### src/rtl/counter_bank_reader_if.sv
`default_nettype none
// +--------------------------------------------------------------------------+
// | counter_bank_reader_if : snapshot request + streamed word handshake      |
// | Rev 1.0                                                                  |
// +--------------------------------------------------------------------------+
interface counter_bank_reader_if #(
  parameter int N     = 4,
  parameter int WIDTH = 8,
  parameter int IDX_W = 3
);
  logic [N*WIDTH-1:0] cnt_in;
  logic               snap_req;
  logic               busy;
  logic [WIDTH-1:0]   dout;
  logic [IDX_W-1:0]   dout_idx;
  logic               dout_valid;
  logic               dout_ready;
  logic               done;

  modport master (
    input  cnt_in, snap_req, dout_ready,
    output busy, dout, dout_idx, dout_valid, done
  );

  modport slave (
    output cnt_in, snap_req, dout_ready,
    input  busy, dout, dout_idx, dout_valid, done
  );
endinterface
`default_nettype wire

### src/rtl/counter_bank_reader.sv
`default_nettype none
// +--------------------------------------------------------------------------+
// | counter_bank_reader : snapshots a packed counter vector and streams it    |
// | word by word; READER_CHECKSUM_EN appends an XOR checksum word.  Rev 1.0   |
// +--------------------------------------------------------------------------+
module counter_bank_reader #(
  parameter int N     = 4,
  parameter int WIDTH = 8,
  parameter int IDX_W = 3
) (
  input  logic                 clk,
  input  logic                 reset_n,
  counter_bank_reader_if.master bus
);

  typedef enum logic [1:0] {
    IDLE = 2'd0,
    SEND = 2'd1
`ifdef READER_CHECKSUM_EN
    , CHK = 2'd2
`endif
  } state_e;

  state_e             state_q, state_d;
  logic [N*WIDTH-1:0] shadow_q, shadow_d;
  logic [WIDTH-1:0]   dout_q, dout_d;
  logic [IDX_W-1:0]   idx_q, idx_d;
  logic               valid_q, valid_d;
  logic               done_q, done_d;

  logic [IDX_W-1:0]   next_idx;
  logic [WIDTH-1:0]   next_word;
  logic               last_word;
  logic               accept;

  // Word lookup by compare-and-select keeps widths exact for any N.
  always_comb begin
    next_idx  = idx_q + 1'b1;
    next_word = '0;
    for (int i = 0; i < N; i++) begin
      if (next_idx == IDX_W'(i)) next_word = shadow_q[i*WIDTH +: WIDTH];
    end
  end

`ifdef READER_CHECKSUM_EN
  logic [WIDTH-1:0] chk_word;
  always_comb begin
    chk_word = '0;
    for (int i = 0; i < N; i++) chk_word = chk_word ^ shadow_q[i*WIDTH +: WIDTH];
  end
`endif

  assign last_word = (idx_q == IDX_W'(N-1));
  assign accept    = valid_q && bus.dout_ready;

  always_comb begin
    state_d  = state_q;
    shadow_d = shadow_q;
    dout_d   = dout_q;
    idx_d    = idx_q;
    valid_d  = valid_q;
    done_d   = 1'b0;
    unique case (state_q)
      IDLE: begin
        if (bus.snap_req) begin
          shadow_d = bus.cnt_in;
          dout_d   = bus.cnt_in[WIDTH-1:0];
          idx_d    = '0;
          valid_d  = 1'b1;
          state_d  = SEND;
        end
      end
      SEND: begin
        if (accept) begin
          if (!last_word) begin
            idx_d  = next_idx;
            dout_d = next_word;
          end else begin
`ifdef READER_CHECKSUM_EN
            idx_d   = IDX_W'(N);
            dout_d  = chk_word;
            state_d = CHK;
`else
            valid_d = 1'b0;
            done_d  = 1'b1;
            state_d = IDLE;
`endif
          end
        end
      end
`ifdef READER_CHECKSUM_EN
      CHK: begin
        if (accept) begin
          valid_d = 1'b0;
          done_d  = 1'b1;
          state_d = IDLE;
        end
      end
`endif
      default: begin
        valid_d = 1'b0;
        state_d = IDLE;
      end
    endcase
  end

  always_ff @(posedge clk or negedge reset_n) begin
    if (!reset_n) begin
      state_q  <= IDLE;
      shadow_q <= '0;
      dout_q   <= '0;
      idx_q    <= '0;
      valid_q  <= 1'b0;
      done_q   <= 1'b0;
    end else begin
      state_q  <= state_d;
      shadow_q <= shadow_d;
      dout_q   <= dout_d;
      idx_q    <= idx_d;
      valid_q  <= valid_d;
      done_q   <= done_d;
    end
  end

  assign bus.busy       = (state_q != IDLE);
  assign bus.dout       = dout_q;
  assign bus.dout_idx   = idx_q;
  assign bus.dout_valid = valid_q;
  assign bus.done       = done_q;

endmodule
`default_nettype wire

### src/flat_wrapper.sv
// flat-port wrapper written by rule: the top's interface ports become plain ports
module counter_bank_reader_flat 
#(
  parameter int N     = 4,
  parameter int WIDTH = 8,
  parameter int IDX_W = 3
)
  (clk, reset_n, bus_cnt_in, bus_snap_req, bus_dout_ready, bus_busy, bus_dout, bus_dout_idx, bus_dout_valid, bus_done);
  counter_bank_reader_if #(.N(N), .WIDTH(WIDTH), .IDX_W(IDX_W)) bus_i ();
  input  logic clk;
  input  logic reset_n;
  input wire logic [$bits(bus_i.cnt_in)-1:0] bus_cnt_in;
  input wire logic [$bits(bus_i.snap_req)-1:0] bus_snap_req;
  input wire logic [$bits(bus_i.dout_ready)-1:0] bus_dout_ready;
  output wire logic [$bits(bus_i.busy)-1:0] bus_busy;
  output wire logic [$bits(bus_i.dout)-1:0] bus_dout;
  output wire logic [$bits(bus_i.dout_idx)-1:0] bus_dout_idx;
  output wire logic [$bits(bus_i.dout_valid)-1:0] bus_dout_valid;
  output wire logic [$bits(bus_i.done)-1:0] bus_done;
  assign bus_i.cnt_in = bus_cnt_in;
  assign bus_i.snap_req = bus_snap_req;
  assign bus_i.dout_ready = bus_dout_ready;
  assign bus_busy = bus_i.busy;
  assign bus_dout = bus_i.dout;
  assign bus_dout_idx = bus_i.dout_idx;
  assign bus_dout_valid = bus_i.dout_valid;
  assign bus_done = bus_i.done;
  counter_bank_reader #(.N(N), .WIDTH(WIDTH), .IDX_W(IDX_W)) u_core (.clk(clk), .reset_n(reset_n), .bus(bus_i));
endmodule
### config.mk
export PLATFORM = ihp-sg13g2
export DESIGN_NAME = counter_bank_reader_flat
export DESIGN_NICKNAME = d
export VERILOG_FILES = /design/src/rtl/counter_bank_reader_if.sv /design/src/rtl/counter_bank_reader.sv /design/src/flat_wrapper.sv
export SDC_FILE = /design/constraint.sdc
export NUM_CORES = 1
export LEC_CHECK = 0
export ABC_CLOCK_PERIOD_IN_PS = 980
export BUFFER_PORTS_ARGS = -buffer_cell sg13g2_buf_2
export CORE_MARGIN = 20
export CORE_UTILIZATION = 35
export CTS_CLUSTER_DIAMETER = 60
export DETAILED_ROUTE_END_ITERATION = 8
export PLACE_DENSITY = 0.55
export SYNTH_ARGS = -nofsm -noshare
export SYNTH_HDL_FRONTEND = slang
export SYNTH_SLANG_ARGS = --single-unit
### constraint.sdc
create_clock -name clk -period 0.98 [get_ports clk]
set_input_delay 0.049 -clock clk [delete_from_list [all_inputs] [get_ports clk]]
set_output_delay 0.049 -clock clk [all_outputs]
set_load 0.01 [all_outputs]
### ihp-sg13g2_excerpts/config.mk
# Excerpt of ihp-sg13g2/config.mk
# A value set with ?= is a default, which the design's own settings replace.
export DONT_USE_CELLS += \
sg13g2_lgcp_1 \
sg13g2_sighold \
sg13g2_slgcp_1 \
sg13g2_dfrbp_2
export IO_PLACER_V ?= Metal2
export IO_PLACER_H ?= Metal3
export CORE_MARGIN ?= 17.5
export PLACE_DENSITY ?= 0.65
export MIN_ROUTING_LAYER    ?= Metal2
export MAX_ROUTING_LAYER    ?= Metal5
### ihp-sg13g2_excerpts/tech.lef
# Excerpt of ihp-sg13g2/lef/sg13g2_tech.lef
LAYER Metal2
  TYPE ROUTING ;
  DIRECTION VERTICAL ;
  PITCH 0.48 ;
  WIDTH 0.20 ;
END Metal2
LAYER Metal3
  TYPE ROUTING ;
  DIRECTION HORIZONTAL ;
  PITCH 0.42 ;
  WIDTH 0.20 ;
END Metal3
LAYER Metal4
  TYPE ROUTING ;
  DIRECTION VERTICAL ;
  PITCH 0.48 ;
  WIDTH 0.20 ;
END Metal4
LAYER Metal5
  TYPE ROUTING ;
  DIRECTION HORIZONTAL ;
  PITCH 0.42 ;
  WIDTH 0.20 ;
END Metal5
# Excerpt of ihp-sg13g2/lef/sg13g2_stdcell.lef
SITE CoreSite
  CLASS CORE ;
  SIZE 0.48 BY 3.78 ;
END CoreSite
### ihp-sg13g2_excerpts/setRC.tcl
# Excerpt of ihp-sg13g2/setRC.tcl
# kohm/um and pF/um, for estimates until the routed wires are extracted.
set_layer_rc -layer Metal2 -resistance 2.53519E-03 -capacitance 1.69121E-04
set_layer_rc -layer Metal3 -resistance 1.54329E-03 -capacitance 1.82832E-04
set_layer_rc -layer Metal4 -resistance 6.31424E-04 -capacitance 1.66454E-04
set_layer_rc -layer Metal5 -resistance 6.84051E-04 -capacitance 8.57431E-05
set_wire_rc -signal -resistance 2.07259E-03 -capacitance 1.73072E-04
set_wire_rc -clock -resistance 2.48603E-03 -capacitance 1.44812E-04
### ihp-sg13g2_excerpts/cells.lib
/* Parts of the Liberty data used for synthesis and timing (excerpt, values as in the source).
   Cells: for some kinds of gate, the type with the most total area after synthesis of run 1. It
   also covers part of the worst setup path after synthesis of run 1. Delay tables are given for
   some arcs of that path, cut to the rows and columns near its slews and loads. Of an arc's
   conditions, only those that set its delay on the path are kept. Everything else is left out. */
/* ihp-sg13g2/lib/sg13g2_stdcell_typ_1p20V_25C.lib */
library (sg13g2_stdcell_typ_1p20V_25C) {
  delay_model : table_lookup;
  capacitive_load_unit (1,pf);
  leakage_power_unit : "1pW";
  time_unit : "1ns";
  voltage_unit : "1V";
  input_threshold_pct_fall : 50;
  input_threshold_pct_rise : 50;
  nom_temperature : 25;
  nom_voltage : 1.2;
  output_threshold_pct_fall : 50;
  output_threshold_pct_rise : 50;
  slew_lower_threshold_pct_fall : 20;
  slew_lower_threshold_pct_rise : 20;
  slew_upper_threshold_pct_fall : 80;
  slew_upper_threshold_pct_rise : 80;
  operating_conditions (sg13g2_stdcell_typ_1p20V_25C) {
    process : 1;
    temperature : 25;
    voltage : 1.2;
  }
  lu_table_template (TIMING_DELAY_7x7ds1) {
    variable_1 : input_net_transition;
    variable_2 : total_output_net_capacitance;
  }
  cell (sg13g2_a21o_1) {
    area : 12.7008;
    pin (X) {
      direction : "output";
      function : "((A1*A2)+B1)";
      max_capacitance : 0.3;
      timing () {
        related_pin : "A2";
        timing_sense : positive_unate;
        timing_type : combinational;
        when : "!B1";
        cell_fall (TIMING_DELAY_7x7ds1) {
          index_1 ("0.0966, 0.174");
          index_2 ("0.001, 0.0234");
          values ( \
            "0.131804, 0.196942", \
            "0.153553, 0.220067" \
          );
        }
      }
    }
    pin (A1) {
      direction : "input";
      capacitance : 0.00271758;
      rise_capacitance : 0.00270998;
      fall_capacitance : 0.00272519;
    }
    pin (A2) {
      direction : "input";
      capacitance : 0.00280734;
      rise_capacitance : 0.00285139;
      fall_capacitance : 0.00276328;
    }
    pin (B1) {
      direction : "input";
      capacitance : 0.00263163;
      rise_capacitance : 0.00269596;
      fall_capacitance : 0.00256731;
    }
  }
  cell (sg13g2_a221oi_1) {
    area : 14.5152;
    pin (Y) {
      direction : "output";
      function : "!((A1*A2)+(B1*B2)+C1)";
      max_capacitance : 0.3;
      timing () {
        related_pin : "B2";
        timing_sense : negative_unate;
        timing_type : combinational;
        when : "(A1 * !A2 * B1 * !C1)";
        cell_rise (TIMING_DELAY_7x7ds1) {
          index_1 ("0.0186, 0.0966, 0.174");
          index_2 ("0.001, 0.0234, 0.039");
          values ( \
            "0.107336, 0.3069, 0.444153", \
            "0.136267, 0.33759, 0.475176", \
            "0.157489, 0.364341, 0.502094" \
          );
        }
      }
    }
    pin (A1) {
      direction : "input";
      capacitance : 0.00296655;
      rise_capacitance : 0.00294125;
      fall_capacitance : 0.00299185;
    }
    pin (A2) {
      direction : "input";
      capacitance : 0.00300247;
      rise_capacitance : 0.00305076;
      fall_capacitance : 0.00295419;
    }
    pin (B1) {
      direction : "input";
      capacitance : 0.00292453;
      rise_capacitance : 0.00291621;
      fall_capacitance : 0.00293285;
    }
    pin (B2) {
      direction : "input";
      capacitance : 0.00302059;
      rise_capacitance : 0.00308525;
      fall_capacitance : 0.00295594;
    }
    pin (C1) {
      direction : "input";
      capacitance : 0.0028559;
      rise_capacitance : 0.00293337;
      fall_capacitance : 0.00277843;
    }
  }
  cell (sg13g2_buf_16) {
    area : 45.36;
    pin (X) {
      direction : "output";
      function : "A";
      max_capacitance : 4.8;
      timing () {
        related_pin : "A";
        timing_sense : positive_unate;
        timing_type : combinational;
        cell_rise (TIMING_DELAY_7x7ds1) {
          index_1 ("0.0966, 0.174, 0.3294");
          index_2 ("0.001, 0.3744");
          values ( \
            "0.09361, 0.168776", \
            "0.118026, 0.195208", \
            "0.153532, 0.234971" \
          );
        }
      }
    }
    pin (A) {
      direction : "input";
      capacitance : 0.0170499;
      rise_capacitance : 0.0173358;
      fall_capacitance : 0.016764;
    }
  }
  cell (sg13g2_buf_4) {
    area : 14.5152;
    pin (X) {
      direction : "output";
      function : "A";
      max_capacitance : 1.2;
      timing () {
        related_pin : "A";
        timing_sense : positive_unate;
        timing_type : combinational;
        cell_fall (TIMING_DELAY_7x7ds1) {
          index_1 ("0.0186, 0.0966");
          index_2 ("0.001, 0.0936, 0.156");
          values ( \
            "0.0624446, 0.126646, 0.162059", \
            "0.0998451, 0.165055, 0.200625" \
          );
        }
      }
    }
    pin (A) {
      direction : "input";
      capacitance : 0.00370215;
      rise_capacitance : 0.0038592;
      fall_capacitance : 0.00354511;
    }
  }
  cell (sg13g2_dfrbpq_1) {
    area : 48.9888;
    cell_leakage_power : 510.516;
    pin (Q) {
      direction : "output";
      function : "IQ";
      max_capacitance : 0.3;
      timing () {
        related_pin : "CLK";
        timing_sense : non_unate;
        timing_type : rising_edge;
        cell_rise (TIMING_DELAY_7x7ds1) {
          index_1 ("0.0186, 0.0966");
          index_2 ("0.001, 0.0234, 0.039");
          values ( \
            "0.156312, 0.221556, 0.264872", \
            "0.193883, 0.259702, 0.303134" \
          );
        }
      }
    }
    pin (CLK) {
      direction : "input";
      capacitance : 0.00276968;
      rise_capacitance : 0.00296935;
      fall_capacitance : 0.00253673;
    }
    pin (D) {
      direction : "input";
      capacitance : 0.00141962;
      rise_capacitance : 0.00140953;
      fall_capacitance : 0.00142972;
    }
    pin (RESET_B) {
      direction : "input";
      capacitance : 0.00508666;
      rise_capacitance : 0.00509659;
      fall_capacitance : 0.00507838;
    }
    ff (IQ,IQN) {
      clear : "RESET_B'";
      clocked_on : "CLK";
      next_state : "D";
    }
  }
  cell (sg13g2_mux2_1) {
    area : 18.144;
    cell_leakage_power : 246.339;
    pin (X) {
      direction : "output";
      function : "(!S*A0)+(S*A1)";
      max_capacitance : 0.3;
    }
    pin (A0) {
      direction : "input";
      capacitance : 0.00278055;
      rise_capacitance : 0.00282301;
      fall_capacitance : 0.00273808;
    }
    pin (A1) {
      direction : "input";
      capacitance : 0.00288461;
      rise_capacitance : 0.0029269;
      fall_capacitance : 0.00284232;
    }
    pin (S) {
      direction : "input";
      capacitance : 0.00505031;
      rise_capacitance : 0.00509659;
      fall_capacitance : 0.00500403;
    }
  }
  cell (sg13g2_nand3b_1) {
    area : 12.7008;
    pin (Y) {
      direction : "output";
      function : "!(!A_N*B*C)";
      max_capacitance : 0.3;
      timing () {
        related_pin : "B";
        timing_sense : negative_unate;
        timing_type : combinational;
        cell_fall (TIMING_DELAY_7x7ds1) {
          index_1 ("0.0186, 0.0966, 0.174");
          index_2 ("0.001, 0.0234");
          values ( \
            "0.0562315, 0.19242", \
            "0.0810279, 0.225939", \
            "0.0980159, 0.25704" \
          );
        }
      }
    }
    pin (A_N) {
      direction : "input";
      capacitance : 0.00222256;
      rise_capacitance : 0.00225252;
      fall_capacitance : 0.00219259;
    }
    pin (B) {
      direction : "input";
      capacitance : 0.00297309;
      rise_capacitance : 0.00307879;
      fall_capacitance : 0.00286738;
    }
    pin (C) {
      direction : "input";
      capacitance : 0.00298984;
      rise_capacitance : 0.00311115;
      fall_capacitance : 0.00286853;
    }
  }
  cell (sg13g2_o21ai_1) {
    area : 9.072;
    cell_leakage_power : 126.64;
    pin (Y) {
      direction : "output";
      function : "!((A1+A2)*B1)";
      max_capacitance : 0.3;
    }
    pin (A1) {
      direction : "input";
      capacitance : 0.00337155;
      rise_capacitance : 0.00346418;
      fall_capacitance : 0.00327892;
    }
    pin (A2) {
      direction : "input";
      capacitance : 0.0033406;
      rise_capacitance : 0.00352754;
      fall_capacitance : 0.00315366;
    }
    pin (B1) {
      direction : "input";
      capacitance : 0.00320963;
      rise_capacitance : 0.00329962;
      fall_capacitance : 0.00311964;
    }
  }
}
# The excerpt's cells in the synthesized netlist of run 1
[synth_cell_usage]
columns = ["cell", "count", "area_um2"]
rows = [
  ["dfrbpq_1", 45, 2204.5],
  ["mux2_1", 37, 671.3],
  ["o21ai_1", 24, 217.7],
  ["buf_4", 6, 87.1],
  ["a221oi_1", 4, 58.1],
  ["buf_16", 1, 45.4],
  ["nand3b_1", 2, 25.4],
  ["a21o_1", 1, 12.7],
  ["types not in the excerpt (14)", 59, 533.4],
  ["all cells", 179, 3855.6],
]

# Worst setup path after synthesis of run 1, arc by arc
# Ideal clock, no wire load.
[synth_path_start]
path_type = "register to register"
launch_clk_at_ns = 0.0000
[synth_path_arcs]
columns = ["cell", "pins", "edges", "input_slew_ns", "output_load_pF", "arc_delay_ns", "t_out_ns"]
rows = [
  ["dfrbpq_1", "CLK->Q", "rise->rise", 0.0000, 0.0273, 0.2234, 0.2234],
  ["buf_16", "A->X", "rise->rise", 0.1189, 0.0405, 0.1086, 0.3320],
  ["nand3b_1", "B->Y", "rise->fall", 0.0286, 0.0116, 0.1244, 0.4564],
  ["a21o_1", "A2->X", "fall->fall", 0.1214, 0.0036, 0.1462, 0.6026],
  ["buf_4", "A->X", "fall->fall", 0.0302, 0.0308, 0.0887, 0.6914],
  ["a221oi_1", "B2->Y", "fall->rise", 0.0384, 0.0014, 0.1183, 0.8097],
]
[synth_path_end]
t_arrival_ns = 0.8097
required_time_ns = 0.8419
slack_ns = 0.0323

==> flow_metrics.env, run 1 <==
export IMPL_cts_sinks=45
export IMPL_p_leak_uw=0.390
export IMPL_fp_dieArea_um2=21000
export IMPL_htree_levels=3
export IMPL_holdPathStages=2
export IMPL_path_max_fanout=6
export IMPL_ys_flop_type="dfrbpq_1"
export IMPL_cap_violations=0
export IMPL_critical_path_slowest_cell="dlygate4sd3_1"
export IMPL_path_clk_slew_ps=50
export IMPL_clk_latency_ps=230
export IMPL_min_period_ps=941
export IMPL_power_frac_seq_pct=57.6
export IMPL_grt_setup_unrepaired="no"
export IMPL_ys_seq_area_share_pct=57.2
export IMPL_wirelength_mm=7.52
export IMPL_p_comb_share_pct=31.7
export IMPL_min_to="u_core.shadow_q[2]"
export IMPL_rows=27
export IMPL_crit_required_ps=1100
export IMPL_initial_core_util_pct=36.1
export IMPL_final_cells=286
export IMPL_p_per_area_nw_per_um2=1390
export IMPL_antenna_found_initial=0
export IMPL_netSwitchingFraction_pct=23.5
export IMPL_tap_cells=0
export IMPL_hp_start="bus_cnt_in[2]"
export IMPL_port_buffers=49
export IMPL_cts_buffer_depth=2
export IMPL_synthCells=179
export IMPL_numCtsBuffers=9
export IMPL_synth_top_area_share_pct=57.2
export IMPL_cts_tree="done"
export IMPL_status="finished clean"
export IMPL_cts_setup_buffers=0
export IMPL_path_buf_inv=4
export IMPL_rrSetupSlack_ps=80
export IMPL_post_route_period_util_pct=96.0
export IMPL_place_inst=248
export IMPL_grt_pass1_wl_mm=11.6
export IMPL_switchingPower_uw=1630
export IMPL_io_pin_count=50
export IMPL_num_antenna_cells=0
export IMPL_grt_pass1_vias=1812
export IMPL_wl_per_cell_um=26.3
export IMPL_syn_nets=215
export IMPL_yosys_cell_count_top_type="dfrbpq_1"
export IMPL_rr_startpoint="u_core.bus.dout_idx[0]"
export IMPL_drive_above_1_share_pct=28.3
export IMPL_firstDrtPassIters=4
export IMPL_vias=1625
export IMPL_ys_ff_latch=45
export IMPL_worstSetupStartpoint="bus_snap_req"
export IMPL_worstMarginPinSlew_ps=223
export IMPL_worstSetupPathType="in -> reg"
export IMPL_ys_top_cells_by_count="dfrbpq_1, mux2_1, o21ai_1, nand2_1, nand3_1"
export IMPL_relSlewSlack_pct=91.1
export IMPL_fmax_ghz=1.06
export IMPL_p_int_uw=5310
export IMPL_fin_area_um2=4990
export IMPL_hp_class="in -> reg"
export IMPL_syn_to_final_growth_pct=29.5
export IMPL_ys_types=22
export IMPL_die_h_um=145
export IMPL_drt_iter0_drc=60
export IMPL_clock_skew_ps=4.89
export IMPL_cp_end_kind="flop"
export IMPL_core_area_um2=10700
export IMPL_place_congestion=0.527
export IMPL_drv_fanout=0
export IMPL_crit_family="buffers and inverters"
export IMPL_final_nets=321
export IMPL_setup_viol=0
export IMPL_worstReg2RegEnd="u_core.bus.dout[0]"
export IMPL_fin_tns_setup_ps=0
export IMPL_ir_drop_v=0.00992
export IMPL_dp_hpwl_mm=5.91
export IMPL_route_detailed_drc=0
export IMPL_finalHoldViolCount=0
export IMPL_via_per_inst=5.68
export IMPL_ant_nets=0
export IMPL_slew_violations=0
export IMPL_slowest_delay_ps=350
export IMPL_path_cells="dlygate4sd3_1 > buf_2 > nor2b_2 > buf_2 > buf_1 > mux2_1"
export IMPL_finalPower_uw=6940
export IMPL_post_dp_cell_area_um2=4400
export IMPL_cts_root_buf="buf_4"
export IMPL_clkPwrFrac_pct=10.8
export IMPL_die_w_um=145
export IMPL_start_kind="primary input"
export IMPL_worst_r2r_cell_count=5
export IMPL_grt_max_degree=9
export IMPL_synth_area_um2=3860
export IMPL_critPathArrivalTime_ps=1060
export IMPL_grt_ovfl_total=0
export IMPL_critPathMostFrequentCell="buf_2"
export IMPL_grt_total_usage_pct=5.07
export IMPL_yosys_warnings=1
export IMPL_avgSynthCellArea_um2=21.5
export IMPL_synthTopCellsByArea="dfrbpq_1, mux2_1, o21ai_1"
export IMPL_synth_top_cell_by_area="dfrbpq_1"
[cells by family (layout without fill, tap and decap cells)]
kind of cell	after synthesis	in the layout	synth area share [%]
AO/OA/AOI/OAI	32	32	8.33
buffers and inverters	20	127	6.45
flip-flops	45	45	57.2
multiplexers	37	37	17.4
AND/OR/NAND/NOR	45	45	10.6
[power groups by stage]
stage | logic [µW] | clock network [µW] | registers [µW]
4_1_cts | 2180 | 771 | 4020
2_1_floorplan | 1590 | 0 | 3960
3_5_place_dp | 2110 | 0 | 4050
6_report | 2200 | 747 | 4000
3_3_place_gp | 2120 | 0 | 4040
5_1_grt | 2410 | 830 | 4080
[sequential cells by signal (all words and copies together) (netlist names)]
register	cells
u_core.bus.dout_valid	1
u_core.shadow_q	32
u_core.bus.dout	8
u_core.bus.done	1
u_core.bus.dout_idx	3
[per-stage QoR]
| stage | setup slack, ps | hold slack, ps | utilization (%) |
|---|---|---|---|
| after floorplan | 32.3 | 137 | - |
| after global placement | 44.9 | 212 | 41.2 |
| after detailed placement | 15.8 | 215 | 41.2 |
| after CTS | 22.2 | 3.13 | 46.3 |
| after global routing | 4.33 | 4.07 | 46.7 |
| final | 39.1 | 17.1 | 46.7 |
[repair_timing]
action,4_1_cts,5_1_grt
hold buffers,24,2
hold endpoints to repair,25,2
pin swaps,0,2
resized for setup,1,8
setup endpoints to repair,1,12
[worst max path at each step]
stage	to	slack, ps	cells after the start
global placement	u_core.bus.dout[6]	40	4
global route	u_core.shadow_q[5]	4	6
floorplan	u_core.bus.dout_idx[2]	30	5
finish	u_core.shadow_q[5]	40	6
detailed placement	u_core.bus.dout[0]	20	5
CTS	u_core.bus.dout[6]	20	4
[layout by cell type, fill, tap and decap left out, types with 2 or more instances in the layout]
cell type,instances
mux2_1,37
nand3b_1,2
dfrbpq_1,43
dlygate4sd3_1,26
dfrbpq_2,2
nand2_1,18
a21oi_1,2
and4_1,5
inv_1,10
buf_4,13
o21ai_1,24
buf_1,17
a221oi_1,4
nor2_1,2
nand3_1,13
buf_2,59
buf_8,2
nor2b_2,2
[metal layers]
layer,GRT usage [%],wire length [µm],part of all wire (%),vias to the layer above
Metal4,0,88,1.2,0
Metal5,0,0,0,-
Metal3,8.19,3370,45,23
Metal1,-,-,-,886
Metal2,12.6,4060,54,716
[final cells by class]
| class | instances | area [µm²] |
|---|---|---|
| clock buffers | 9 | 131 |
| clock inverters | 3 | 16.3 |
| fillers | 627 | 5690 |
| inverters | 7 | 38.1 |
| multi-input cells | 114 | 1410 |
| flip-flops and latches | 45 | 2210 |
| repair buffers | 108 | 1190 |
Note: power is estimated with default switching activity, not from simulation.
==> inputs of run 2 (changes only) <==
Settings changed: BUFFER_PORTS_ARGS -buffer_cell sg13g2_buf_2 to -buffer_cell sg13g2_buf_1, CELL_PAD_IN_SITES_DETAIL_PLACEMENT set to 1, CELL_PAD_IN_SITES_GLOBAL_PLACEMENT set to 2, CORE_ASPECT_RATIO set to 1.2, PLACE_DENSITY 0.55 to 0.75.
==> run 2 against run 1 <==
  * Worst hold slack got worse by 7.6 ps
  * Sequential power barely moved
  * Flip-flop and latch count did not move
  * Via count fell by 0.55%
  * Register-to-register slack got worse by 50 ps
  * Critical path type is now reg -> reg
  * Critical endpoint is now u_core.bus.dout_idx[1]
==> flow_metrics.env, run 2 (synthesized netlist as in run 1, its figures left out) <==
export IMPL_grt_pass1_wl_mm=11.5
export IMPL_final_common_cell="buf_1"
export IMPL_netSwitchingFraction_pct=23.7
export IMPL_grt_setup_unrepaired="yes"
export IMPL_worst_r2r_cell_count=6
export IMPL_final_util_pct=46.6
export IMPL_place_inst=244
export IMPL_wl_metal4_um=68
export IMPL_cts_buffer_depth=2
export IMPL_drive_above_1_share_pct=12.1
export IMPL_critPathArrivalTime_ps=1050
export IMPL_power_frac_seq_pct=57.4
export IMPL_fin_tns_setup_ps=0
export IMPL_grt_total_usage_pct=5.05
export IMPL_dp_hpwl_mm=6.00
export IMPL_die_w_um=136
export IMPL_post_route_period_util_pct=97.1
export IMPL_p_per_area_nw_per_um2=1420
export IMPL_metal2_length_mm=4.25
export IMPL_p_comb_share_pct=31.9
export IMPL_drv_fanout=0
export IMPL_p_int_uw=5300
export IMPL_firstDrtPassIters=4
export IMPL_crit_required_ps=1080
export IMPL_hold_ws_ps=9.50
export IMPL_relSlewSlack_pct=91.5
export IMPL_cp_end_kind="flop"
export IMPL_min_to="u_core.bus.dout_idx[2]"
export IMPL_rr_startpoint="u_core.bus.dout_idx[0]"
export IMPL_metal3_length_mm=3.28
export IMPL_path_clk_slew_ps=40
export IMPL_clock_skew_ps=6.20
export IMPL_ant_nets=0
export IMPL_tap_cells=0
export IMPL_hp_start="bus_snap_req"
export IMPL_core_area_um2=10500
export IMPL_p_leak_uw=0.355
export IMPL_grt_pass1_vias=1795
export IMPL_switchingPower_uw=1640
export IMPL_cap_violations=0
export IMPL_fin_area_um2=4880
export IMPL_numCtsBuffers=9
export IMPL_syn_to_final_growth_pct=26.6
export IMPL_holdPathStages=2
export IMPL_fmax_ghz=1.05
export IMPL_place_congestion=0.515
export IMPL_cts_sinks=45
export IMPL_vias=1616
export IMPL_rows=29
export IMPL_ir_drop_v=0.00884
export IMPL_grt_ovfl_total=0
export IMPL_route_detailed_drc=0
export IMPL_antenna_found_initial=0
export IMPL_regMostFlops="u_core.shadow_q"
export IMPL_fp_dieArea_um2=21000
export IMPL_clkPwrFrac_pct=10.7
export IMPL_worstMarginPinSlew_ps=213
export IMPL_min_period_ps=952
export IMPL_clk_latency_ps=230
export IMPL_slew_violations=0
export IMPL_htree_levels=3
export IMPL_initial_core_util_pct=36.8
export IMPL_post_dp_cell_area_um2=4270
export IMPL_via_per_inst=5.73
export IMPL_setup_viol=0
export IMPL_largest_reg_flops=32
export IMPL_layout_common_cells="buf_1, dfrbpq_1, mux2_1"
export IMPL_die_h_um=155
export IMPL_port_buffers=49
export IMPL_hp_class="in -> reg"
export IMPL_cts_tree="done"
export IMPL_finalHoldViolCount=0
export IMPL_final_cells=282
export IMPL_wirelength_mm=7.60
export IMPL_io_pin_count=50
export IMPL_drt_iter0_drc=51
export IMPL_rrSetupSlack_ps=30
export IMPL_path_max_fanout=6
export IMPL_worstReg2RegEnd="u_core.bus.dout_idx[1]"
export IMPL_num_antenna_cells=0
export IMPL_cts_root_buf="buf_4"
export IMPL_worstSetupPathType="reg -> reg"
export IMPL_status="finished clean"
export IMPL_final_nets=317
export IMPL_grt_max_degree=9
export IMPL_start_kind="flop"
export IMPL_wl_per_cell_um=27.0
[run 2: changes by cell type in the layout (fill, tap and decap cells not counted), sizes merged]
cell	change
buf	-2
dlygate4sd3	-2
[run 2: repair_timing]
item | CTS | global route
hold buffers | 14 | 10
hold endpoints to repair | 14 | 10
resized for setup | 2 | 11
endpoints found under the setup margin | 1 | 21
pin swaps | 0 | 4
setup buffers | 0 | 2
[run 2: how the worst max path moves through the flow]
stage	startpoint	endpoint	slack, ps	depth (start not counted)
2_1_floorplan	u_core.bus.dout_idx[0]	u_core.bus.dout_idx[2]	30	5
3_3_place_gp	u_core.bus.dout_idx[0]	u_core.bus.dout[1]	50	5
3_5_place_dp	u_core.bus.dout_idx[0]	u_core.bus.dout[1]	-10	5
4_1_cts	u_core.bus.dout_idx[0]	u_core.bus.dout_idx[1]	2	6
5_1_grt	u_core.bus.dout_idx[0]	u_core.bus.dout_idx[1]	-30	6
6_report	u_core.bus.dout_idx[0]	u_core.bus.dout_idx[1]	30	6
[run 2: power by group through the flow]
stage                     combinational [µW]  clock, µW  sequential, µW
after floorplan                         1590          0            3960
after global placement                  2000          0            4010
after detailed placement                2030          0            4030
after CTS                               2100        766            3990
after global routing                    2430        838            4070
final                                   2210        740            3980
[run 2: stage by stage]
| step | total power [µW] | setup WS [ps] |
|---|---|---|
| floorplan | 5540 | 32.3 |
| global placement | 6020 | 45.8 |
| detailed placement | 6060 | -10.7 |
| CTS | 6860 | 2.36 |
| global route | 7330 | -33.4 |
| finish | 6940 | 28.1 |
[run 2: layout make-up]
cell class	count	area (µm²)
clock buffer	9	131
clock inverter	3	16.3
fill	699	5590
inverter	7	38.1
multi-input combinational	114	1410
sequential	45	2210
timing repair buffer	104	1080
[run 2: critical path, cell delays in order (launching register included)]
cell      delay, ps
dfrbpq_2        220
nand3b_1        130
buf_2           120
a21oi_2         120
buf_8           110
o21ai_1          50
a21oi_1          70
[run 2: routing by layer]
metal / up-vias / track usage (%) / share of wire [%]
Metal5: - / 0 / 0
Metal4: 0 / 0 / 0.89
Metal3: 16 / 8.13 / 43
Metal2: 723 / 12.5 / 56
Metal1: 877 / - / -
